`src/rtl/alu_pkg.sv`:
```
// alu_pkg: opcode constants, opcode width and FSM state encoding shared by the alu_mc slice.
package alu_pkg;

   localparam int OP_W = 4;

   localparam logic [OP_W-1:0] OP_AND  = 4'b0000;
   localparam logic [OP_W-1:0] OP_OR   = 4'b0001;
   localparam logic [OP_W-1:0] OP_ADD  = 4'b0010;
   localparam logic [OP_W-1:0] OP_SLTU = 4'b0011;
   localparam logic [OP_W-1:0] OP_XOR  = 4'b0100;
   localparam logic [OP_W-1:0] OP_NOR  = 4'b0101;
   localparam logic [OP_W-1:0] OP_SUB  = 4'b0110;
   localparam logic [OP_W-1:0] OP_SLT  = 4'b0111;
   localparam logic [OP_W-1:0] OP_MUL  = 4'b1000;

   typedef enum logic [1:0] {
      ST_IDLE     = 2'd0,
      ST_MUL_BUSY = 2'd1,
      ST_DONE     = 2'd2
   } state_t;

   // Subtract-class ops feed ~B and a carry-in of 1 into the shared adder.
   function automatic logic is_sub_op(input logic [OP_W-1:0] op);
      return (op == OP_SUB) || (op == OP_SLT) || (op == OP_SLTU);
   endfunction

endpackage

```
`src/rtl/alu_mc_if.sv`:
```
// alu_mc_if: operand/op input channel and result/flag output channel of alu_mc.
interface alu_mc_if #(
   parameter int DATA_WIDTH = 32
) ();
   logic                      in_valid;
   logic                      in_ready;
   logic [DATA_WIDTH-1:0]     A;
   logic [DATA_WIDTH-1:0]     B;
   logic [alu_pkg::OP_W-1:0]  ALUop;
   logic                      out_valid;
   logic                      out_ready;
   logic [DATA_WIDTH-1:0]     Result;
   logic                      Overflow;
   logic                      CarryOut;
   logic                      Zero;

   modport master (
      output in_valid, A, B, ALUop, out_ready,
      input  in_ready, out_valid, Result, Overflow, CarryOut, Zero
   );

   modport slave (
      input  in_valid, A, B, ALUop, out_ready,
      output in_ready, out_valid, Result, Overflow, CarryOut, Zero
   );
endinterface

```
`src/rtl/alu_mc_adder.sv`:
```
// alu_mc_adder: single DATA_WIDTH+1-bit add/subtract with borrow-style carry and signed overflow.
module alu_mc_adder #(
   parameter int DATA_WIDTH = 32
) (
   input  logic [DATA_WIDTH-1:0] A,
   input  logic [DATA_WIDTH-1:0] B,
   input  logic                  sub,
   output logic [DATA_WIDTH-1:0] sum,
   output logic                  CarryOut,
   output logic                  Overflow
);
   logic [DATA_WIDTH-1:0] b_eff;
   logic [DATA_WIDTH:0]   full;
   logic                  c_into_msb;

   assign b_eff = sub ? ~B : B;
   assign full  = {1'b0, A} + {1'b0, b_eff} + {{DATA_WIDTH{1'b0}}, sub};
   assign sum   = full[DATA_WIDTH-1:0];

   // The carry into the MSB is recovered from the MSB sum bit and its two addend bits.
   assign c_into_msb = A[DATA_WIDTH-1] ^ b_eff[DATA_WIDTH-1] ^ full[DATA_WIDTH-1];
   assign Overflow   = c_into_msb ^ full[DATA_WIDTH];
   assign CarryOut   = full[DATA_WIDTH] ^ sub;
endmodule

```
`src/rtl/alu_mc.sv`:
```
// alu_mc: handshaked ALU with registered result/flags driven by an IDLE/MUL_BUSY/DONE FSM.
// Define ALU_MC_MUL_EN to build the shift-add multiplier for opcode 1000.
module alu_mc
   import alu_pkg::*;
#(
   parameter int DATA_WIDTH = 32
) (
   input  logic    clk,
   input  logic    rst,
   alu_mc_if.slave bus,
   output state_t  state_o
);
   localparam int W = DATA_WIDTH;

   state_t       state_q, state_d;
   logic [W-1:0] result_q, result_d;
   logic         ovf_q, ovf_d, cout_q, cout_d, zero_q, zero_d;
   logic         accept, is_mul;
   logic [W-1:0] add_a, add_b, add_sum;
   logic         add_sub, add_cout, add_ovf;
   logic [W-1:0] op_res;
   logic         op_ovf, op_cout;

   // An op transfers in on in_valid & in_ready; a result transfers out on out_valid & out_ready.
   assign bus.in_ready  = (state_q == ST_IDLE) || ((state_q == ST_DONE) && bus.out_ready);
   assign bus.out_valid = (state_q == ST_DONE);
   assign accept        = bus.in_valid && bus.in_ready;

`ifdef ALU_MC_MUL_EN
   logic [2*W-1:0] prod_q, prod_d, prod_step;
   logic [W-1:0]   mcand_q, mcand_d;
   logic [6:0]     cnt_q, cnt_d;
   logic           mul_last;

   assign is_mul   = (bus.ALUop == OP_MUL);
   assign mul_last = (cnt_q == 7'(W-1));
   // {hi, lo} holds partial product over the unconsumed multiplier bits; shift right each step.
   assign prod_step = {add_cout, add_sum, prod_q[W-1:1]};

   always_comb begin
      add_a   = bus.A;
      add_b   = bus.B;
      add_sub = is_sub_op(bus.ALUop);
      if (state_q == ST_MUL_BUSY) begin
         add_a   = prod_q[2*W-1:W];
         add_b   = prod_q[0] ? mcand_q : '0;
         add_sub = 1'b0;
      end
   end

   always_comb begin
      prod_d  = prod_q;
      mcand_d = mcand_q;
      cnt_d   = cnt_q;
      if (accept && is_mul) begin
         prod_d  = {{W{1'b0}}, bus.B};
         mcand_d = bus.A;
         cnt_d   = '0;
      end else if (state_q == ST_MUL_BUSY) begin
         prod_d = prod_step;
         cnt_d  = mul_last ? '0 : cnt_q + 7'd1;
      end
   end

   always_ff @(posedge clk) begin
      if (rst) begin
         prod_q  <= '0;
         mcand_q <= '0;
         cnt_q   <= '0;
      end else begin
         prod_q  <= prod_d;
         mcand_q <= mcand_d;
         cnt_q   <= cnt_d;
      end
   end
`else
   assign is_mul  = 1'b0;
   assign add_a   = bus.A;
   assign add_b   = bus.B;
   assign add_sub = is_sub_op(bus.ALUop);
`endif

   alu_mc_adder #(.DATA_WIDTH(W)) u_adder (
      .A        (add_a),
      .B        (add_b),
      .sub      (add_sub),
      .sum      (add_sum),
      .CarryOut (add_cout),
      .Overflow (add_ovf)
   );

   always_comb begin
      op_res  = '0;
      op_ovf  = 1'b0;
      op_cout = 1'b0;
      case (bus.ALUop)
         OP_AND: op_res = bus.A & bus.B;
         OP_OR:  op_res = bus.A | bus.B;
         OP_XOR: op_res = bus.A ^ bus.B;
         OP_NOR: op_res = ~(bus.A | bus.B);
         OP_ADD, OP_SUB: begin
            op_res  = add_sum;
            op_ovf  = add_ovf;
            op_cout = add_cout;
         end
         OP_SLT: begin
            op_res  = {{(W-1){1'b0}}, add_ovf ^ add_sum[W-1]};
            op_ovf  = add_ovf;
            op_cout = add_cout;
         end
         OP_SLTU: begin
            op_res  = {{(W-1){1'b0}}, add_cout};
            op_ovf  = add_ovf;
            op_cout = add_cout;
         end
         default: ;
      endcase
   end

   always_comb begin
      state_d  = state_q;
      result_d = result_q;
      ovf_d    = ovf_q;
      cout_d   = cout_q;
      zero_d   = zero_q;
      case (state_q)
         ST_IDLE, ST_DONE: begin
            if (accept)
               state_d = is_mul ? ST_MUL_BUSY : ST_DONE;
            else if (state_q == ST_DONE && bus.out_ready)
               state_d = ST_IDLE;
         end
         default: ;
      endcase
      if (accept && !is_mul) begin
         result_d = op_res;
         ovf_d    = op_ovf;
         cout_d   = op_cout;
         zero_d   = (op_res == '0);
      end
`ifdef ALU_MC_MUL_EN
      if (state_q == ST_MUL_BUSY && mul_last) begin
         state_d  = ST_DONE;
         result_d = prod_step[W-1:0];
         ovf_d    = 1'b0;
         cout_d   = |prod_step[2*W-1:W];
         zero_d   = (prod_step[W-1:0] == '0);
      end
`endif
   end

   always_ff @(posedge clk) begin
      if (rst) begin
         state_q  <= ST_IDLE;
         result_q <= '0;
         ovf_q    <= 1'b0;
         cout_q   <= 1'b0;
         zero_q   <= 1'b1;
      end else begin
         state_q  <= state_d;
         result_q <= result_d;
         ovf_q    <= ovf_d;
         cout_q   <= cout_d;
         zero_q   <= zero_d;
      end
   end

   assign bus.Result   = result_q;
   assign bus.Overflow = ovf_q;
   assign bus.CarryOut = cout_q;
   assign bus.Zero     = zero_q;
   assign state_o      = state_q;
endmodule

```
`src/flat_wrapper.sv`:
```
// flat-port wrapper written by rule: the top's interface ports become plain ports
module alu_mc_flat import alu_pkg::*;
#(
   parameter int DATA_WIDTH = 32
)
  (clk, rst, state_o, bus_in_valid, bus_A, bus_B, bus_ALUop, bus_out_ready, bus_in_ready, bus_out_valid, bus_Result, bus_Overflow, bus_CarryOut, bus_Zero);
  alu_mc_if #(.DATA_WIDTH(DATA_WIDTH)) bus_i ();
  input  logic clk;
  input  logic rst;
  output state_t state_o;
  input wire logic [$bits(bus_i.in_valid)-1:0] bus_in_valid;
  input wire logic [$bits(bus_i.A)-1:0] bus_A;
  input wire logic [$bits(bus_i.B)-1:0] bus_B;
  input wire logic [$bits(bus_i.ALUop)-1:0] bus_ALUop;
  input wire logic [$bits(bus_i.out_ready)-1:0] bus_out_ready;
  output wire logic [$bits(bus_i.in_ready)-1:0] bus_in_ready;
  output wire logic [$bits(bus_i.out_valid)-1:0] bus_out_valid;
  output wire logic [$bits(bus_i.Result)-1:0] bus_Result;
  output wire logic [$bits(bus_i.Overflow)-1:0] bus_Overflow;
  output wire logic [$bits(bus_i.CarryOut)-1:0] bus_CarryOut;
  output wire logic [$bits(bus_i.Zero)-1:0] bus_Zero;
  assign bus_i.in_valid = bus_in_valid;
  assign bus_i.A = bus_A;
  assign bus_i.B = bus_B;
  assign bus_i.ALUop = bus_ALUop;
  assign bus_i.out_ready = bus_out_ready;
  assign bus_in_ready = bus_i.in_ready;
  assign bus_out_valid = bus_i.out_valid;
  assign bus_Result = bus_i.Result;
  assign bus_Overflow = bus_i.Overflow;
  assign bus_CarryOut = bus_i.CarryOut;
  assign bus_Zero = bus_i.Zero;
  alu_mc #(.DATA_WIDTH(DATA_WIDTH)) u_core (.clk(clk), .rst(rst), .bus(bus_i), .state_o(state_o));
endmodule
```
`config.mk`:
```
export PLATFORM = ihp-sg13g2
export DESIGN_NAME = alu_mc_flat
export DESIGN_NICKNAME = d
export VERILOG_FILES = /design/src/rtl/alu_pkg.sv /design/src/rtl/alu_mc_if.sv /design/src/rtl/alu_mc_adder.sv /design/src/rtl/alu_mc.sv /design/src/flat_wrapper.sv
export SDC_FILE = /design/constraint.sdc
export NUM_CORES = 1
export LEC_CHECK = 0
export ABC_CLOCK_PERIOD_IN_PS = 8800
export BUFFER_PORTS_ARGS = -buffer_cell sg13g2_buf_2
export CORE_UTILIZATION = 40
export CTS_BUF_LIST = sg13g2_buf_4 sg13g2_buf_8 sg13g2_buf_16
export CTS_CLUSTER_DIAMETER = 30
export DETAILED_ROUTE_END_ITERATION = 12
export GPL_ROUTABILITY_DRIVEN = 0
export PLACE_DENSITY = 0.57
export SYNTH_ARGS = -nofsm -noshare
export SYNTH_HDL_FRONTEND = slang
export SYNTH_SLANG_ARGS = --single-unit
```
`constraint.sdc`:
```
create_clock -name clk -period 8.8 [get_ports clk]
set_input_delay 1.76 -clock clk [delete_from_list [all_inputs] [get_ports clk]]
set_output_delay 1.76 -clock clk [all_outputs]
set_load 0.005 [all_outputs]
```
After elaboration in Yosys (flattened, before gate mapping):

Index checks and enable logic that the tools add are counted.

* bits in registers: 37
* bits in latches: 0
* RAM bits: 0
* ROM bits: 0
* output and inout bits: 39
* logic and storage cells: 44
* memories kept: 0

* add/sub/neg operators: 2
* multipliers: 0
* divide/modulo/power cells: 0
* $lt $le $gt $ge: 0
* eq/ne operators: 8
* shift-type cells: 0
* mux-type cells: 6
* bitwise logic cells: 10
* reductions and logical operators: 13

Operators with widths (count)
* case mux 32 bit (7 select lines): 1
* inverter 32 bit: 2
* adder 32 x 32 -> 33 bit: 1
* adder 33 x 1 -> 33 bit: 1
* AND 32 bit: 1
* logical NOT 32 bit: 1
* 2-to-1 mux 32 bit: 1
* bitwise OR 32 bit: 1
* XOR 32 bit: 1
* equality test 4 x 3 -> 1 bit (second input constant): 4
* equality test 4 x 2 -> 1 bit (second input constant): 2
* XOR 1 bit: 5
* equality test 4 x 1 -> 1 bit (second input constant): 1
* logical NOT 4 bit: 1
* 2-to-1 mux 2 bit: 2
* OR reduction 2 bit: 2
* OR reduction 4 bit: 1
* logical OR 1 bit: 3
* equality test 2 bit (second input constant): 1
* logical AND 1 bit: 2
* logical NOT 2 bit: 1
* 2-to-1 mux 1 bit: 2
* AND reduction 2 bit: 1
* nonzero test 2 bit: 1

Longest topological paths before layout:

Gate-level depths: netlist of run 1.

* depth in word-level cells: 11
* gate-level depth with buffers: 23
* depth with buffers taken out: 17

Cells and area by module:

A second synthesis of run 1 with hierarchy kept.

* cell total of the unflattened synthesis: 1114
* area total of the unflattened synthesis: 13020.2 um^2

Modules (own cells, without submodules)
* alu_mc_adder: instances 1, cells an instance 683, area an instance 6968.0 um^2, sequential area each 0.0 um^2
* alu_mc: instances 1, cells an instance 431, area an instance 6052.2 um^2, sequential area each 1763.6 um^2

Worst setup path before layout of run 1:

No wires, ideal clock.

* path kind: input port to flip-flop
* start: input port bus_ALUop[0]
* end: register u_core.cout_q (netlist: u_core.bus.CarryOut)
* library setup time: 128 ps
* arrival time: 4342 ps
* slack: 4330 ps
* cell stages on the path: 22
* buffers on the path: 5
* cell sequence: buf_8 -> or2_1 -> buf_1 -> buf_4 -> a21oi_1 -> nor3_1 -> a221oi_1 -> buf_2 -> and3_1 -> buf_2 -> o21ai_1 -> o21ai_1 -> nand4_1 -> nand4_1 -> a221oi_1 -> nand4_1 -> nand4_1 -> a221oi_1 -> a22oi_1 -> nor3_1 -> mux2_1 -> o21ai_1

* word-level cells in the longest chain between the ends: 8
* elaborated cells on any way between the ends: 12

Ends and longest elaborated chain
* start, declared: RTL line flat_wrapper.sv:14 `input wire logic [$bits(bus_i.ALUop)-1:0] bus_ALUop;`
* equality test 4 x 3 -> 1 bit: RTL line alu_pkg.sv:24, alu_mc.sv:96
* logical OR 1 bit (2 in a row): RTL line alu_pkg.sv:24 `return (op == OP_SUB) || (op == OP_SLT) || (op == OP_SLTU);`
* 2-to-1 mux 32 bit: RTL line alu_mc_adder.sv:16 `assign b_eff = sub ? ~B : B;`
* adder 32 x 32 -> 33 bit: RTL line alu_mc_adder.sv:17 `assign full = {1'b0, A} + {1'b0, b_eff} + {{DATA_WIDTH{1'b0}}, sub};`
* adder 33 x 1 -> 33 bit: RTL line alu_mc_adder.sv:17
* XOR 1 bit: RTL line alu_mc_adder.sv:23 `assign CarryOut = full[DATA_WIDTH] ^ sub;`
* 2-to-1 mux 1 bit *: RTL line alu_mc.sv:96 `case (bus.ALUop)`
* end signal, assigned: RTL line alu_mc.sv:163 `cout_q <= cout_d;`
* end, declared: RTL line alu_mc.sv:17 `logic ovf_q, ovf_d, cout_q, cout_d, zero_q, zero_d;`

Every way passes the cells marked *; elsewhere a longest branch is shown, timed or not.
A chain may end at the register's enable or synchronous reset.

Worst setup path after layout of run 1:

* start: input port bus_ALUop[2]
* end: register u_core.zero_q (netlist: u_core.bus.Zero)

* word-level cells in the longest chain between the ends: 11
* elaborated cells on any way between the ends: 21

Ends and longest elaborated chain
* equality test 4 x 3 -> 1 bit: RTL line alu_pkg.sv:24, alu_mc.sv:96
* logical OR 1 bit (2 in a row): RTL line alu_pkg.sv:24
* 2-to-1 mux 32 bit: RTL line alu_mc_adder.sv:16
* adder 32 x 32 -> 33 bit: RTL line alu_mc_adder.sv:17
* adder 33 x 1 -> 33 bit: RTL line alu_mc_adder.sv:17
* XOR 1 bit: RTL line alu_mc_adder.sv:21 `assign c_into_msb = A[DATA_WIDTH-1] ^ b_eff[DATA_WIDTH-1] ^ full[DATA_WIDTH-1];`
* XOR 1 bit: RTL line alu_mc_adder.sv:22 `assign Overflow = c_into_msb ^ full[DATA_WIDTH];`
* XOR 1 bit: RTL line alu_mc.sv:107 `op_res = {{(W-1){1'b0}}, add_ovf ^ add_sum[W-1]};`
* case mux 32 bit (7 select lines) *: RTL line alu_mc.sv:96
* logical NOT 32 bit *: RTL line alu_mc.sv:139 `zero_d = (op_res == '0);`
* end signal, assigned: RTL line alu_mc.sv:164 `zero_q <= zero_d;`
* end, declared: RTL line alu_mc.sv:17

Marks and branches as above.

==> results of run 1 <==
==> final cells by class <==
class	count	area [um^2]
sequential	36	1760
clock inverter	4	21.8
clock buffer	9	212
inverter	43	234
multi-input combinational	915	9310
tie	37	269
timing repair buffer	219	1790
fill	2048	16900
==> critical path, stage by stage <==
cell	delay, ns
sg13g2_buf_2	0.08
sg13g2_buf_1	0.15
sg13g2_nor2_2	0.11
sg13g2_nor2_1	0.20
sg13g2_buf_1	0.20
sg13g2_xnor2_1	0.09
sg13g2_a221oi_1	0.31
sg13g2_nand3_1	0.22
sg13g2_a221oi_1	0.51
sg13g2_o21ai_1	0.26
sg13g2_a221oi_1	0.22
sg13g2_mux2_1	0.21
sg13g2_xnor2_1	0.10
sg13g2_a21o_1	0.14
sg13g2_nor4_1	0.23
sg13g2_nand4_1	0.19
sg13g2_nor4_1	0.21
sg13g2_nand4_1	0.15
sg13g2_o21ai_1	0.10
==> power by group through the flow <==
stage | clock network, mW | logic, mW | registers [mW]
floorplan | 0 | 0.202 | 0.238
global placement | 0 | 0.268 | 0.239
detailed placement | 0 | 0.269 | 0.238
CTS | 0.126 | 0.270 | 0.237
global route | 0.132 | 0.303 | 0.237
finish | 0.124 | 0.273 | 0.236
==> cell usage in the layout, fill, tap and decap left out <==
cell,n
sg13g2_tielo,1
sg13g2_a21oi_2,1
sg13g2_nor2b_2,1
sg13g2_inv_1,47
sg13g2_nand2b_2,1
sg13g2_nand3b_1,7
sg13g2_nand2_1,77
sg13g2_nor4_1,11
sg13g2_mux2_1,9
sg13g2_and2_1,22
sg13g2_buf_8,9
sg13g2_a22oi_1,65
sg13g2_dfrbpq_1,36
sg13g2_or3_1,3
sg13g2_xnor2_1,80
sg13g2_nor2b_1,17
sg13g2_buf_2,109
sg13g2_buf_1,110
sg13g2_nand2_2,2
sg13g2_nor2_2,1
sg13g2_mux4_1,1
sg13g2_and3_1,10
sg13g2_a221oi_1,38
sg13g2_tiehi,36
sg13g2_nor3_1,40
sg13g2_nand4_1,16
sg13g2_and4_1,2
sg13g2_or4_1,5
sg13g2_o21ai_1,163
sg13g2_nand3_1,34
sg13g2_a21oi_1,117
sg13g2_nor2_1,108
sg13g2_or2_1,14
sg13g2_xor2_1,43
sg13g2_nand2b_1,11
sg13g2_a21o_1,16
==> path summary, 6_finish.rpt <==
path | to | slack (ns) | cells past startpoint | from
worst max-delay path | u_core.bus.Zero | 3.39 | 19 | bus_ALUop[2]
worst min-delay path | u_core.bus.Overflow | 0.29 | 2 | u_core.bus.Overflow
worst max register to register | u_core.bus.Zero | 6.32 | 12 | u_core.state_o[1]
worst min register to register | u_core.bus.Overflow | 0.29 | 2 | u_core.bus.Overflow
==> per-stage QoR <==
stage | instance area [um^2] | utilization (%) | cells
3_5_place_dp | 13400 | 43.9 | 1250
2_1_floorplan | 12600 | - | 1164
6_report | 13600 | 44.6 | 1263
4_1_cts | 13600 | 44.6 | 1263
3_3_place_gp | 13400 | 43.9 | 1250
5_1_grt | 13600 | 44.6 | 1263
==> registers in the layout, indices dropped and copies added, names as in the netlist <==
name                 cells
u_core.bus.Result       32
u_core.bus.CarryOut      1
u_core.bus.Overflow      1
u_core.bus.Zero          1
u_core.state_o           1
==> kinds of logic after synthesis <==
family,after synthesis,synth area share (%)
AOI/OAI and AO/OA,400,32.5
xor gates and xnor gates,123,14.5
buffers and inverters,176,10.3
DFF,36,14.3
muxes,10,1.63
other,2,0.117
and+or+nand+nor,382,26.7
==> per-layer routing <==
layer,vias up,wire length [um],global-route usage [%]
Metal4,11,876,0.200
Metal5,-,96,0.0549
Metal3,161,16000,16.9
Metal1,4214,-,-
Metal2,3833,16100,22.0
==> flow_summary.html, run 1 <==
<table>
<tr><th>Metric</th><th>Value</th></tr>
<tr><th colspan="2">Timing</th></tr>
<tr><td>Final setup viols</td><td>0</td></tr>
<tr><td>Number of max-fanout violations in the final report</td><td>0</td></tr>
<tr><td>Slew at the pin with the worst max-slew slack</td><td>0.566 ns</td></tr>
<tr><td>RSZ-0062 raised after global routing</td><td>no</td></tr>
<tr><td>Setup TNS after final layout</td><td>0 ns</td></tr>
<tr><td>Worst-case headroom to the max-slew limit</td><td>77.4%</td></tr>
<tr><td>Number of max-slew violations in the final report</td><td>0</td></tr>
<tr><td>F_max</td><td>185 MHz</td></tr>
<tr><td>Post-Route Hold Slack</td><td>0.293 ns</td></tr>
<tr><td>Number of hold violations in the final report</td><td>0</td></tr>
<tr><td>Minimum period implied by the final worst setup slack</td><td>5.41 ns</td></tr>
<tr><td>Worst setup skew after layout</td><td>0.00301 ns</td></tr>
<tr><td>Share of the clock period used by the worst path after layout</td><td>61.5%</td></tr>
<tr><td>Least setup slack across all paths after layout</td><td>3.39 ns</td></tr>
<tr><th colspan="2">Pwr</th></tr>
<tr><td>Reported net switching power</td><td>0.217 mW</td></tr>
<tr><td>Leak Pwr</td><td>1090 nW</td></tr>
<tr><td>Combinational group share of total power</td><td>43.1%</td></tr>
<tr><td>Reg power frac</td><td>37.3%</td></tr>
<tr><td>Total power after layout</td><td>0.634 mW</td></tr>
<tr><td>Internal power</td><td>0.416 mW</td></tr>
<tr><td>Portion of total power attributed to the clock network</td><td>19.6%</td></tr>
<tr><td>Net Sw Frac</td><td>34.2%</td></tr>
<tr><td>Power density over the cells</td><td>46.6 nW/um^2</td></tr>
<tr><td>Peak ir drop on the vdd network</td><td>0.814 mV</td></tr>
<tr><th colspan="2">Die</th></tr>
<tr><td>Floorplan die height</td><td>211 um</td></tr>
<tr><td>Tap cell count</td><td>0</td></tr>
<tr><td>Core area</td><td>30500 um^2</td></tr>
<tr><td>Floorplan die area</td><td>44400 um^2</td></tr>
<tr><td>Die X</td><td>211 um</td></tr>
<tr><td>Cell row count</td><td>46</td></tr>
<tr><td>Io pins</td><td>111</td></tr>
<tr><td>Starting utilization of the core area</td><td>40.6%</td></tr>
<tr><th colspan="2">Detailed routing</th></tr>
<tr><td>Post-detailed-route count of antenna-violating nets</td><td>0</td></tr>
<tr><td>Post-detailed-routing wire length</td><td>33.1 mm</td></tr>
<tr><td>Detailed-route via count</td><td>8219</td></tr>
<tr><td>Post-detailed-route via-to-cell ratio</td><td>6.51</td></tr>
<tr><td>Detailed router's first-iteration violation count</td><td>435</td></tr>
<tr><td>Final routed wire length divided by cell count</td><td>26.2 um</td></tr>
<tr><td>Count of unresolved DRC violations after routing</td><td>0</td></tr>
<tr><td>Total iterations of the first detailed-routing run</td><td>5</td></tr>
<tr><th colspan="2">Logic synthesis</th></tr>
<tr><td>Most common flop cell mapped by yosys</td><td>sg13g2_dfrbpq_1</td></tr>
<tr><td>Warning count from the yosys run</td><td>1</td></tr>
<tr><td>Yosys top cell area share</td><td>14.3%</td></tr>
<tr><td>Count of unique library cells instantiated by Yosys</td><td>37</td></tr>
<tr><td>Most repeated cell in the gate-level netlist after synthesis</td><td>sg13g2_o21ai_1</td></tr>
<tr><td>Post-synthesis cell count</td><td>1129</td></tr>
<tr><td>Post-synthesis sequential area ratio</td><td>14.3%</td></tr>
<tr><td>Cell types with the highest counts after synthesis</td><td>163 x sg13g2_o21ai_1, 117 x sg13g2_a21oi_1, 116 x sg13g2_buf_1, 108 x sg13g2_nor2_1, 80 x sg13g2_xnor2_1</td></tr>
<tr><td>Synth Cell Area</td><td>12400 um^2</td></tr>
<tr><td>Register bit total from synthesis</td><td>36</td></tr>
<tr><td>Cell type with the highest aggregate area in the netlist</td><td>sg13g2_dfrbpq_1</td></tr>
<tr><td>Post-synthesis average cell area</td><td>10.9 um^2</td></tr>
<tr><td>Largest cells by area after synthesis</td><td>sg13g2_dfrbpq_1 14%, sg13g2_o21ai_1 12%, sg13g2_xnor2_1 9.4%</td></tr>
<tr><th colspan="2">Finish</th></tr>
<tr><td>Antenna cell count</td><td>0</td></tr>
<tr><td>Share of cells above drive strength 1</td><td>9.82%</td></tr>
<tr><td>Final #Nets</td><td>1333</td></tr>
<tr><td>Synth-to-layout area growth</td><td>10.0%</td></tr>
<tr><th colspan="2">CTS</th></tr>
<tr><td>Worst skew pair latency</td><td>0.17 ns</td></tr>
<tr><td>Number of buffers on the longest clock path</td><td>2</td></tr>
<tr><td>Resized cells post-CTS</td><td>0</td></tr>
<tr><td>Sinks on the clock net</td><td>36</td></tr>
<tr><td>Setup fix buffers added after clock tree synthesis</td><td>0</td></tr>
<tr><td>CTS tree</td><td>done</td></tr>
<tr><td>Clock root buffer</td><td>sg13g2_buf_8</td></tr>
<tr><td>CTS Buf Count</td><td>9</td></tr>
<tr><td>Number of H-tree branching levels</td><td>3</td></tr>
<tr><td>CTS clock-pin slew for the worst setup and hold paths</td><td>0.03 ns</td></tr>
<tr><td>Cts hold-fix bufs</td><td>0</td></tr>
<tr><th colspan="2">Worst hold path</th></tr>
<tr><td>Tightest Hold Check Type</td><td>reg -&gt; reg</td></tr>
<tr><th colspan="2">Placed design</th></tr>
<tr><td>Post-Place Setup Slack</td><td>3.25 ns</td></tr>
<tr><td>Half-perimeter wire length of the detailed placement result</td><td>27.4 mm</td></tr>
<tr><td>Number of port buffers</td><td>109</td></tr>
<tr><th colspan="2">Global routing</th></tr>
<tr><td>First-pass GRT wire length</td><td>51.6 mm</td></tr>
<tr><td>Vias in the first global route</td><td>8116</td></tr>
<tr><td>GRT Residual Overflow</td><td>0</td></tr>
<tr><td>Largest net degree at the start of global routing</td><td>9</td></tr>
<tr><td>Total global routing track utilization</td><td>9.67%</td></tr>
<tr><td>Number of antenna violations at the first check in global routing</td><td>0</td></tr>
<tr><th colspan="2">Outcome</th></tr>
<tr><td>Status</td><td>complete, no violations</td></tr>
<tr><th colspan="2">Worst setup path</th></tr>
<tr><td>Type of element launching the critical path</td><td>input pin</td></tr>
<tr><td>Critical-path maximum fanout</td><td>8</td></tr>
<tr><td>Crit path capture type</td><td>register</td></tr>
<tr><td>Arrival time at the worst endpoint</td><td>5.46 ns</td></tr>
<tr><td>Required time of the critical path</td><td>8.84 ns</td></tr>
<tr><td>Category of the most critical setup path</td><td>in -&gt; reg</td></tr>
<tr><th colspan="2">Run</th></tr>
<tr><td>Max cap viols</td><td>0</td></tr>
</table>
(Power assumes the default switching activity.)
==> run 2: changes to the inputs <==
ABC_CLOCK_PERIOD_IN_PS = 5300   (was 8800)
clock period = 5.3 ns   (was 8.8 ns; I/O delays follow)
==> run 2 against run 1 <==
Compared with the run above:
- critical path depth stayed put
- via count is 1.5% lower
- sequential share of layout area hardly changed
- first-iteration DRC count is 0.92% lower
- clock skew hardly changed
- register-to-register slack worse by 3.3 ns
- critical path type unchanged
==> flow_summary.html, run 2 (synthesis gave the netlist of run 1 again) <==
<table>
<tr><th>Metric</th><th>Value</th></tr>
<tr><th colspan="2">CTS</th></tr>
<tr><td>Clock root buffer</td><td>sg13g2_buf_8 (unchanged)</td></tr>
<tr><td>Worst skew pair latency</td><td>0.17 ns (about the same)</td></tr>
<tr><td>CTS Buf Count</td><td>9 (unchanged)</td></tr>
<tr><td>Cts hold-fix bufs</td><td>0 (unchanged)</td></tr>
<tr><td>Resized cells post-CTS</td><td>0 (unchanged)</td></tr>
<tr><td>CTS clock-pin slew for the worst setup and hold paths</td><td>0.03 ns (about the same)</td></tr>
<tr><td>Setup fix buffers added after clock tree synthesis</td><td>0 (unchanged)</td></tr>
<tr><td>Sinks on the clock net</td><td>36 (unchanged)</td></tr>
<tr><td>Number of H-tree branching levels</td><td>3 (unchanged)</td></tr>
<tr><td>Number of buffers on the longest clock path</td><td>2 (unchanged)</td></tr>
<tr><td>CTS tree</td><td>done (unchanged)</td></tr>
<tr><th colspan="2">Die</th></tr>
<tr><td>Tap cell count</td><td>0 (unchanged)</td></tr>
<tr><td>Io pins</td><td>111 (unchanged)</td></tr>
<tr><td>Cell row count</td><td>46 (unchanged)</td></tr>
<tr><td>Core area</td><td>30500 um^2 (unchanged)</td></tr>
<tr><td>Die X</td><td>211 um (unchanged)</td></tr>
<tr><td>Floorplan die height</td><td>211 um (unchanged)</td></tr>
<tr><td>Floorplan die area</td><td>44400 um^2 (unchanged)</td></tr>
<tr><td>Starting utilization of the core area</td><td>40.6% (unchanged)</td></tr>
<tr><th colspan="2">Pwr</th></tr>
<tr><td>Peak ir drop on the vdd network</td><td>1.12 mV (was 0.814 mV)</td></tr>
<tr><td>Total power after layout</td><td>1.05 mW (was 0.634 mW)</td></tr>
<tr><td>Leak Pwr</td><td>1080 nW (was 1090 nW)</td></tr>
<tr><td>Power density over the cells</td><td>77.3 nW/um^2 (was 46.6 nW/um^2)</td></tr>
<tr><th colspan="2">Finish</th></tr>
<tr><td>Share of cells above drive strength 1</td><td>9.83% (was 9.82%)</td></tr>
<tr><td>Most frequent cells in the layout</td><td>163 x sg13g2_o21ai_1, 117 x sg13g2_a21oi_1, 109 x sg13g2_buf_2 (was 163 x sg13g2_o21ai_1, 117 x sg13g2_a21oi_1, 110 x sg13g2_buf_1)</td></tr>
<tr><td>Final #Nets</td><td>1331 (was 1333)</td></tr>
<tr><td>Antenna cell count</td><td>0 (unchanged)</td></tr>
<tr><td>Most common cell after layout, fill and taps aside</td><td>sg13g2_o21ai_1 (unchanged)</td></tr>
<tr><td>Synth-to-layout area growth</td><td>9.91% (was 10.0%)</td></tr>
<tr><td>Flip-flop count of the largest register, all copies and words added</td><td>32 (unchanged)</td></tr>
<tr><th colspan="2">Worst hold path</th></tr>
<tr><td>Tightest Hold Check Type</td><td>reg -&gt; reg (unchanged)</td></tr>
<tr><th colspan="2">Timing</th></tr>
<tr><td>Number of max-fanout violations in the final report</td><td>0 (unchanged)</td></tr>
<tr><td>Slew at the pin with the worst max-slew slack</td><td>0.366 ns (was 0.566 ns)</td></tr>
<tr><td>F_max</td><td>227 MHz</td></tr>
<tr><td>RSZ-0062 raised after global routing</td><td>no (unchanged)</td></tr>
<tr><td>Share of the clock period used by the worst path after layout</td><td>83.0%</td></tr>
<tr><td>Number of max-slew violations in the final report</td><td>0 (unchanged)</td></tr>
<tr><td>Setup TNS after final layout</td><td>0 ns (unchanged)</td></tr>
<tr><td>Final setup viols</td><td>0 (unchanged)</td></tr>
<tr><td>Number of hold violations in the final report</td><td>0 (unchanged)</td></tr>
<tr><td>Minimum period implied by the final worst setup slack</td><td>4.40 ns</td></tr>
<tr><td>Worst-case headroom to the max-slew limit</td><td>85.4% (was 77.4%)</td></tr>
<tr><td>Worst setup skew after layout</td><td>0.00284 ns (was 0.00301 ns)</td></tr>
<tr><th colspan="2">Worst setup path</th></tr>
<tr><td>Arrival time at the worst endpoint</td><td>4.44 ns (was 5.46 ns)</td></tr>
<tr><td>Worst setup slack for register-to-register paths</td><td>3.05 ns (was 6.32 ns)</td></tr>
<tr><td>Launching element of the worst setup path</td><td>bus_ALUop[0] (was bus_ALUop[2])</td></tr>
<tr><td>CP cell instances</td><td>buf_2 &gt; or2_1 &gt; buf_1 &gt; nand3_1 &gt; a221oi_1 &gt; a221oi_1 &gt; and3_1 &gt; o21ai_1 &gt; o21ai_1 &gt; nand4_1 &gt; nand4_1 &gt; a221oi_1 &gt; nand4_1 &gt; nand4_1 &gt; a221oi_1 &gt; a22oi_1 &gt; nor3_1 &gt; mux2_1 &gt; o21ai_1 (was buf_2 &gt; buf_1 &gt; nor2_2 &gt; nor2_1 &gt; buf_1 &gt; xnor2_1 &gt; a221oi_1 &gt; nand3_1 &gt; a221oi_1 &gt; o21ai_1 &gt; a221oi_1 &gt; mux2_1 &gt; xnor2_1 &gt; a21o_1 &gt; nor4_1 &gt; nand4_1 &gt; nor4_1 &gt; nand4_1 &gt; o21ai_1)</td></tr>
<tr><td>Required time of the critical path</td><td>5.34 ns (was 8.84 ns)</td></tr>
<tr><td>Depth of the critical timing path with buffers and inverters included</td><td>19 (unchanged)</td></tr>
<tr><td>CP Buf/Inv Count</td><td>2 (was 3)</td></tr>
<tr><td>Crit path capture type</td><td>register (unchanged)</td></tr>
<tr><td>Master of the slowest instance on the critical path</td><td>sg13g2_a221oi_1 (unchanged)</td></tr>
<tr><td>End of the worst register-to-register path</td><td>u_core.bus.Zero (unchanged)</td></tr>
<tr><td>Reg2reg path depth</td><td>12 (unchanged)</td></tr>
<tr><td>Category of the most critical setup path</td><td>in -&gt; reg (unchanged)</td></tr>
<tr><td>CP top delay family</td><td>compound AO/OA/AOI/OAI gates (unchanged)</td></tr>
<tr><td>R2r startpoint</td><td>u_core.state_o[1] (unchanged)</td></tr>
<tr><td>Type of element launching the critical path</td><td>input pin (unchanged)</td></tr>
<tr><td>Critical-path maximum fanout</td><td>8 (unchanged)</td></tr>
<tr><td>Capture point of the critical path</td><td>u_core.bus.CarryOut (was u_core.bus.Zero)</td></tr>
<tr><td>Delay contributed by the slowest stage of the critical path</td><td>0.36 ns (was 0.51 ns)</td></tr>
<tr><th colspan="2">Detailed routing</th></tr>
<tr><td>Post-detailed-routing wire length</td><td>32.7 mm (was 33.1 mm)</td></tr>
<tr><td>Post-detailed-route via-to-cell ratio</td><td>6.42 (was 6.51)</td></tr>
<tr><td>Post-detailed-route count of antenna-violating nets</td><td>0 (unchanged)</td></tr>
<tr><td>Count of unresolved DRC violations after routing</td><td>0 (unchanged)</td></tr>
<tr><td>Detailed router's first-iteration violation count</td><td>431 (was 435)</td></tr>
<tr><td>Final routed wire length divided by cell count</td><td>25.9 um (was 26.2 um)</td></tr>
<tr><td>Detailed-route via count</td><td>8095 (was 8219)</td></tr>
<tr><td>Total iterations of the first detailed-routing run</td><td>5 (unchanged)</td></tr>
<tr><th colspan="2">Run</th></tr>
<tr><td>Max cap viols</td><td>0 (unchanged)</td></tr>
<tr><th colspan="2">Global routing</th></tr>
<tr><td>Number of antenna violations at the first check in global routing</td><td>0 (unchanged)</td></tr>
<tr><td>First-pass GRT wire length</td><td>50.3 mm (was 51.6 mm)</td></tr>
<tr><td>Vias in the first global route</td><td>7824 (was 8116)</td></tr>
<tr><td>Largest net degree at the start of global routing</td><td>9 (unchanged)</td></tr>
<tr><td>Total global routing track utilization</td><td>9.50% (was 9.67%)</td></tr>
<tr><td>GRT Residual Overflow</td><td>0 (unchanged)</td></tr>
<tr><th colspan="2">Placed design</th></tr>
<tr><td>Number of port buffers</td><td>109 (unchanged)</td></tr>
<tr><td>Half-perimeter wire length of the detailed placement result</td><td>27.4 mm (about the same)</td></tr>
<tr><th colspan="2">Outcome</th></tr>
<tr><td>Status</td><td>complete, no violations (unchanged)</td></tr>
</table>
==> run 2: changes by cell type in the layout (fill, tap and decap cells not counted), sizes merged <==
cell / delta
buf: -2
==> run 2: worst min path at each step <==
| stage | from | end | slack, ns | cells past startpoint |
|---|---|---|---|---|
| 5_1_grt | u_core.bus.Result[2] | u_core.bus.Result[2] | 0.31 | 2 |
| 2_1_floorplan | u_core.bus.CarryOut | u_core.bus.CarryOut | 0.28 | 2 |
| 6_report | u_core.bus.Result[8] | u_core.bus.Result[8] | 0.30 | 2 |
| 3_5_place_dp | u_core.bus.Result[8] | u_core.bus.Result[8] | 0.29 | 2 |
| 3_3_place_gp | u_core.bus.Overflow | u_core.bus.Overflow | 0.28 | 2 |
| 4_1_cts | u_core.bus.Result[8] | u_core.bus.Result[8] | 0.30 | 2 |
==> run 2: worst min-delay path: stages (launching register included) <==
cell             delay [ns]
sg13g2_dfrbpq_1        0.17
sg13g2_nand2_1         0.04
sg13g2_a21oi_1         0.05
==> run 2: layer usage <==
metal,up-vias,GRT usage [%],wire [um]
Metal2,3719,22.5,16200
Metal4,2,0,866
Metal3,167,16.2,15700
Metal5,-,0,12
Metal1,4207,-,-
==> run 2: where the power goes <==
group	internal, mW	switching (mW)
combinational	0.177	0.275
sequential	0.387	0.00551
clock	0.127	0.0776
total	0.691	0.358
==> run 2: cell type report <==
class                      instances  area (um^2)
clock buffer                       9          212
fill                            2083        16900
tie                               37          269
sequential                        36         1760
inverter                          43          234
timing repair buffer             217         1770
clock inverter                     4         21.8
multi-input combinational        915         9310
==> run 2: metrics by stage <==
| step | std cells | hold slack (ns) | setup slack (ns) | instance area (um^2) | util (%) |
|---|---|---|---|---|---|
| 6_report | 1261 | 0.296 | 0.902 | 13600 | 44.6 |
| 5_1_grt | 1261 | 0.312 | 0.617 | 13600 | 44.6 |
| 4_1_cts | 1261 | 0.299 | 0.944 | 13600 | 44.6 |
| 3_5_place_dp | 1248 | 0.291 | 0.787 | 13300 | 43.8 |
| 3_3_place_gp | 1248 | 0.282 | 0.876 | 13300 | 43.8 |
| 2_1_floorplan | 1164 | 0.280 | 1.53 | 12600 | - |
==> run 3: changes to the inputs <==
ABC_AREA = 1   (was unset)
ABC_CLOCK_PERIOD_IN_PS = 3920   (was 5300)
PLACE_DENSITY = 0.62   (was 0.57)
clock period = 3.92 ns   (was 5.3 ns; I/O delays follow)
==> run 3 against run 2 <==
Compared with the run above:
- the run now ends with negative setup slack unresolved
- clock power increased by 42%
- routed wire length decreased by 31%
- global-route usage decreased by 0.13 points
- cell count decreased by 12%
- highest routed layer unchanged
==> flow_summary.html, run 3 <==
<table>
<tr><th>Metric</th><th>Value</th></tr>
<tr><th colspan="2">Finish</th></tr>
<tr><td>Synth-to-layout area growth</td><td>32.3% (was 9.91%)</td></tr>
<tr><td>Flip-flop count of the largest register, all copies and words added</td><td>32 (unchanged)</td></tr>
<tr><td>Antenna cell count</td><td>0 (unchanged)</td></tr>
<tr><td>Final #Nets</td><td>1176 (was 1331)</td></tr>
<tr><td>Post-route core utilization</td><td>54.8% (was 44.6%)</td></tr>
<tr><td>Most common cell after layout, fill and taps aside</td><td>sg13g2_buf_1 (was sg13g2_o21ai_1)</td></tr>
<tr><td>Share of cells above drive strength 1</td><td>16.0% (was 9.83%)</td></tr>
<tr><td>Most frequent cells in the layout</td><td>163 x sg13g2_buf_1, 128 x sg13g2_inv_1, 113 x sg13g2_buf_2 (was 163 x sg13g2_o21ai_1, 117 x sg13g2_a21oi_1, 109 x sg13g2_buf_2)</td></tr>
<tr><th colspan="2">Timing</th></tr>
<tr><td>Worst setup skew after layout</td><td>0.00602 ns (was 0.00284 ns)</td></tr>
<tr><td>Minimum period implied by the final worst setup slack</td><td>4.03 ns</td></tr>
<tr><td>Slew at the pin with the worst max-slew slack</td><td>0.263 ns (was 0.366 ns)</td></tr>
<tr><td>F_max</td><td>248 MHz</td></tr>
<tr><td>Setup TNS after final layout</td><td>-0.265 ns (was 0 ns)</td></tr>
<tr><td>Final setup viols</td><td>5 (was 0)</td></tr>
<tr><td>Worst-case headroom to the max-slew limit</td><td>89.5% (was 85.4%)</td></tr>
<tr><td>RSZ-0062 raised after global routing</td><td>yes (was no)</td></tr>
<tr><td>Number of max-fanout violations in the final report</td><td>0 (unchanged)</td></tr>
<tr><td>Number of max-slew violations in the final report</td><td>0 (unchanged)</td></tr>
<tr><td>Least setup slack across all paths after layout</td><td>-0.114 ns (was 0.902 ns)</td></tr>
<tr><td>Share of the clock period used by the worst path after layout</td><td>103%</td></tr>
<tr><td>Number of hold violations in the final report</td><td>0 (unchanged)</td></tr>
<tr><th colspan="2">Global routing</th></tr>
<tr><td>Total global routing track utilization</td><td>9.37% (was 9.50%)</td></tr>
<tr><td>GRT Residual Overflow</td><td>0 (unchanged)</td></tr>
<tr><td>Number of antenna violations at the first check in global routing</td><td>0 (unchanged)</td></tr>
<tr><td>First-pass GRT wire length</td><td>34.8 mm (was 50.3 mm)</td></tr>
<tr><td>Largest net degree at the start of global routing</td><td>9 (unchanged)</td></tr>
<tr><td>Vias in the first global route</td><td>5855 (was 7824)</td></tr>
<tr><th colspan="2">Logic synthesis</th></tr>
<tr><td>Register bit total from synthesis</td><td>36 (unchanged)</td></tr>
<tr><td>Cell type with the highest aggregate area in the netlist</td><td>sg13g2_dfrbpq_1 (unchanged)</td></tr>
<tr><td>Largest cells by area after synthesis</td><td>sg13g2_dfrbpq_1 21%, sg13g2_nand2_1 9.9%, sg13g2_inv_1 8.2% (was sg13g2_dfrbpq_1 14%, sg13g2_o21ai_1 12%, sg13g2_xnor2_1 9.4%)</td></tr>
<tr><td>Count of unique library cells instantiated by Yosys</td><td>31 (was 37)</td></tr>
<tr><td>Most repeated cell in the gate-level netlist after synthesis</td><td>sg13g2_inv_1 (was sg13g2_o21ai_1)</td></tr>
<tr><td>Post-synthesis sequential area ratio</td><td>21.2% (was 14.3%)</td></tr>
<tr><td>Warning count from the yosys run</td><td>1 (unchanged)</td></tr>
<tr><td>Post-synthesis cell count</td><td>805 (was 1129)</td></tr>
<tr><td>Most common flop cell mapped by yosys</td><td>sg13g2_dfrbpq_1 (unchanged)</td></tr>
<tr><td>Synth Cell Area</td><td>8320 um^2 (was 12400 um^2)</td></tr>
<tr><td>Cell types with the highest counts after synthesis</td><td>126 x sg13g2_inv_1, 114 x sg13g2_nand2_1, 91 x sg13g2_nor2_1, 66 x sg13g2_o21ai_1, 62 x sg13g2_nand3_1 (was 163 x sg13g2_o21ai_1, 117 x sg13g2_a21oi_1, 116 x sg13g2_buf_1, 108 x sg13g2_nor2_1, 80 x sg13g2_xnor2_1)</td></tr>
<tr><td>Post-synthesis average cell area</td><td>10.3 um^2 (was 10.9 um^2)</td></tr>
<tr><td>Yosys top cell area share</td><td>21.2% (was 14.3%)</td></tr>
<tr><th colspan="2">Outcome</th></tr>
<tr><td>Status</td><td>complete, but fails checks (was complete, no violations)</td></tr>
<tr><td>Failing checks</td><td>negative setup slack</td></tr>
<tr><th colspan="2">Worst setup path</th></tr>
<tr><td>Crit path capture type</td><td>register (unchanged)</td></tr>
<tr><td>CP top delay family</td><td>simple AND/OR/NAND/NOR gates (was compound AO/OA/AOI/OAI gates)</td></tr>
<tr><td>Required time of the critical path</td><td>3.98 ns (was 5.34 ns)</td></tr>
<tr><td>Capture point of the critical path</td><td>u_core.bus.Zero (was u_core.bus.CarryOut)</td></tr>
<tr><td>CP Buf/Inv Count</td><td>3 (was 2)</td></tr>
<tr><td>Type of element launching the critical path</td><td>input pin (unchanged)</td></tr>
<tr><td>Category of the most critical setup path</td><td>in -&gt; reg (unchanged)</td></tr>
<tr><td>Launching element of the worst setup path</td><td>bus_ALUop[3] (was bus_ALUop[0])</td></tr>
<tr><td>End of the worst register-to-register path</td><td>u_core.bus.Zero (unchanged)</td></tr>
<tr><td>Delay contributed by the slowest stage of the critical path</td><td>0.16 ns (was 0.36 ns)</td></tr>
<tr><td>Arrival time at the worst endpoint</td><td>4.09 ns (was 4.44 ns)</td></tr>
<tr><td>Master of the slowest instance on the critical path</td><td>sg13g2_nor2b_2 (was sg13g2_a221oi_1)</td></tr>
<tr><td>R2r startpoint</td><td>u_core.state_o[1] (unchanged)</td></tr>
<tr><td>Worst setup slack for register-to-register paths</td><td>1.59 ns (was 3.05 ns)</td></tr>
<tr><td>Reg2reg path depth</td><td>18 (was 12)</td></tr>
<tr><td>Critical-path maximum fanout</td><td>4 (was 8)</td></tr>
<tr><td>Depth of the critical timing path with buffers and inverters included</td><td>42 (was 19)</td></tr>
<tr><th colspan="2">Pwr</th></tr>
<tr><td>Power density over the cells</td><td>114 nW/um^2 (was 77.3 nW/um^2)</td></tr>
<tr><td>Leak Pwr</td><td>604 nW (was 1080 nW)</td></tr>
<tr><td>Reg power frac</td><td>42.8% (was 37.4%)</td></tr>
<tr><td>Reported net switching power</td><td>0.368 mW (was 0.358 mW)</td></tr>
<tr><td>Internal power</td><td>0.888 mW (was 0.691 mW)</td></tr>
<tr><td>Portion of total power attributed to the clock network</td><td>23.3% (was 19.5%)</td></tr>
<tr><td>Combinational group share of total power</td><td>34.0% (was 43.1%)</td></tr>
<tr><td>Peak ir drop on the vdd network</td><td>3.91 mV (was 1.12 mV)</td></tr>
<tr><td>Net Sw Frac</td><td>29.3% (was 34.1%)</td></tr>
<tr><th colspan="2">Detailed routing</th></tr>
<tr><td>Post-detailed-route via-to-cell ratio</td><td>5.32 (was 6.42)</td></tr>
<tr><td>Detailed-route via count</td><td>5883 (was 8095)</td></tr>
<tr><td>Post-detailed-route count of antenna-violating nets</td><td>0 (unchanged)</td></tr>
<tr><td>Total iterations of the first detailed-routing run</td><td>4 (was 5)</td></tr>
<tr><td>Count of unresolved DRC violations after routing</td><td>0 (unchanged)</td></tr>
<tr><td>Post-detailed-routing wire length</td><td>22.5 mm (was 32.7 mm)</td></tr>
<tr><td>Detailed router's first-iteration violation count</td><td>333 (was 431)</td></tr>
<tr><td>Final routed wire length divided by cell count</td><td>20.3 um (was 25.9 um)</td></tr>
<tr><th colspan="2">CTS</th></tr>
<tr><td>Worst skew pair latency</td><td>0.18 ns (was 0.17 ns)</td></tr>
<tr><td>Cts hold-fix bufs</td><td>0 (unchanged)</td></tr>
<tr><td>CTS Buf Count</td><td>9 (unchanged)</td></tr>
<tr><td>Number of H-tree branching levels</td><td>3 (unchanged)</td></tr>
<tr><td>CTS tree</td><td>done (unchanged)</td></tr>
<tr><td>Sinks on the clock net</td><td>36 (unchanged)</td></tr>
<tr><td>Number of buffers on the longest clock path</td><td>2 (unchanged)</td></tr>
<tr><td>CTS clock-pin slew for the worst setup and hold paths</td><td>0.03 ns (about the same)</td></tr>
<tr><td>Clock root buffer</td><td>sg13g2_buf_8 (unchanged)</td></tr>
<tr><th colspan="2">Die</th></tr>
<tr><td>Floorplan die height</td><td>179 um (was 211 um)</td></tr>
<tr><td>Core area</td><td>20100 um^2 (was 30500 um^2)</td></tr>
<tr><td>Die X</td><td>179 um (was 211 um)</td></tr>
<tr><td>Io pins</td><td>111 (unchanged)</td></tr>
<tr><td>Cell row count</td><td>37 (was 46)</td></tr>
<tr><td>Starting utilization of the core area</td><td>41.4% (was 40.6%)</td></tr>
<tr><td>Floorplan die area</td><td>32100 um^2 (was 44400 um^2)</td></tr>
<tr><td>Tap cell count</td><td>0 (unchanged)</td></tr>
<tr><th colspan="2">Placed design</th></tr>
<tr><td>Half-perimeter wire length of the detailed placement result</td><td>18.5 mm (was 27.4 mm)</td></tr>
<tr><td>Number of port buffers</td><td>109 (unchanged)</td></tr>
<tr><td>Post-Place Setup Slack</td><td>-0.234 ns (was 0.787 ns)</td></tr>
<tr><th colspan="2">Worst hold path</th></tr>
<tr><td>Tightest Hold Check Type</td><td>reg -&gt; reg (unchanged)</td></tr>
<tr><th colspan="2">Run</th></tr>
<tr><td>Max cap viols</td><td>0 (unchanged)</td></tr>
</table>
run 3: how the worst min path moves through the flow:
stage	slack [ns]	depth (start not counted)	endpoint	from
2_1_floorplan	0.28	2	u_core.bus.Overflow	u_core.bus.Overflow
3_3_place_gp	0.30	2	u_core.bus.Overflow	u_core.bus.Overflow
3_5_place_dp	0.30	2	u_core.bus.CarryOut	u_core.bus.CarryOut
4_1_cts	0.31	2	u_core.bus.CarryOut	u_core.bus.CarryOut
5_1_grt	0.33	2	u_core.bus.CarryOut	u_core.bus.CarryOut
6_report	0.31	2	u_core.bus.CarryOut	u_core.bus.CarryOut
run 3: routing by layer:
| layer | part of all wire [%] | global-route usage, % | vias to the layer above | routed length (um) |
|---|---|---|---|---|
| Metal3 | 47 | 16.3 | 138 | 10500 |
| Metal1 | - | - | 3203 | - |
| Metal4 | 4.8 | 0.238 | 4 | 1080 |
| Metal2 | 48 | 21.5 | 2538 | 10900 |
| Metal5 | 0.013 | 0 | - | 3 |
run 3: stage by stage:
stage	std cells	total power, mW	cell area [um^2]	hold slack [ns]
6_report	1106	1.26	11000	0.311
2_1_floorplan	840	0.784	8570	0.285
3_5_place_dp	1071	0.941	10400	0.304
4_1_cts	1085	1.24	10700	0.313
5_1_grt	1106	1.34	11000	0.332
3_3_place_gp	1071	0.938	10400	0.296
run 3: cell type report:
class,instances,area [um^2]
fillers,1286,9070
multi-input cells,614,5730
repair buffers,279,2300
flip-flops and latches,36,1760
inverters,127,708
tie cells,37,269
clock buffers,9,212
clock inverters,4,21.8
run 3: kinds of logic (layout without fill, tap and decap cells):
group	after synthesis	count (layout)	share of synthesized area, %
AND/OR/NAND/NOR	410	410	41.7
AO/OA/AOI/OAI	167	167	19.7
buffers and inverters	153	419	10.7
XOR/XNOR	37	37	6.46
flip-flops	36	36	21.2
other	2	37	0.174
run 3: what timing repair did:
action / CTS / global route
pin swaps: 0 / 12
setup endpoints to repair: 2 / 11
setup buffers: 1 / 22
resized for setup: 5 / 22
run 3: power by group through the flow:
| stage | combinational (mW) | sequential, mW | clock (mW) |
|---|---|---|---|
| after floorplan | 0.243 | 0.541 | 0 |
| after CTS | 0.403 | 0.538 | 0.302 |
| after global placement | 0.397 | 0.542 | 0 |
| after global routing | 0.482 | 0.540 | 0.317 |
| after detailed placement | 0.399 | 0.542 | 0 |
| final | 0.427 | 0.538 | 0.292 |
run 3: worst reg2reg max path, stage by stage (launching register included):
cell and delay (ns):
sg13g2_dfrbpq_1 0.19, sg13g2_nand2b_1 0.07, sg13g2_nand2_1 0.14, sg13g2_nor3_1 0.15, sg13g2_nand4_1 0.15, sg13g2_nor2b_1 0.13, sg13g2_nand4_1 0.16, sg13g2_nor2_1 0.12
sg13g2_nand4_1 0.15, sg13g2_nor3_1 0.14, sg13g2_nand3_1 0.11, sg13g2_nor2_1 0.08, sg13g2_nand2_1 0.08, sg13g2_nor3_1 0.12, sg13g2_nand3_1 0.12, sg13g2_nor3_2 0.10
sg13g2_nor2b_1 0.12, sg13g2_nand2_1 0.06, sg13g2_nand2_1 0.03
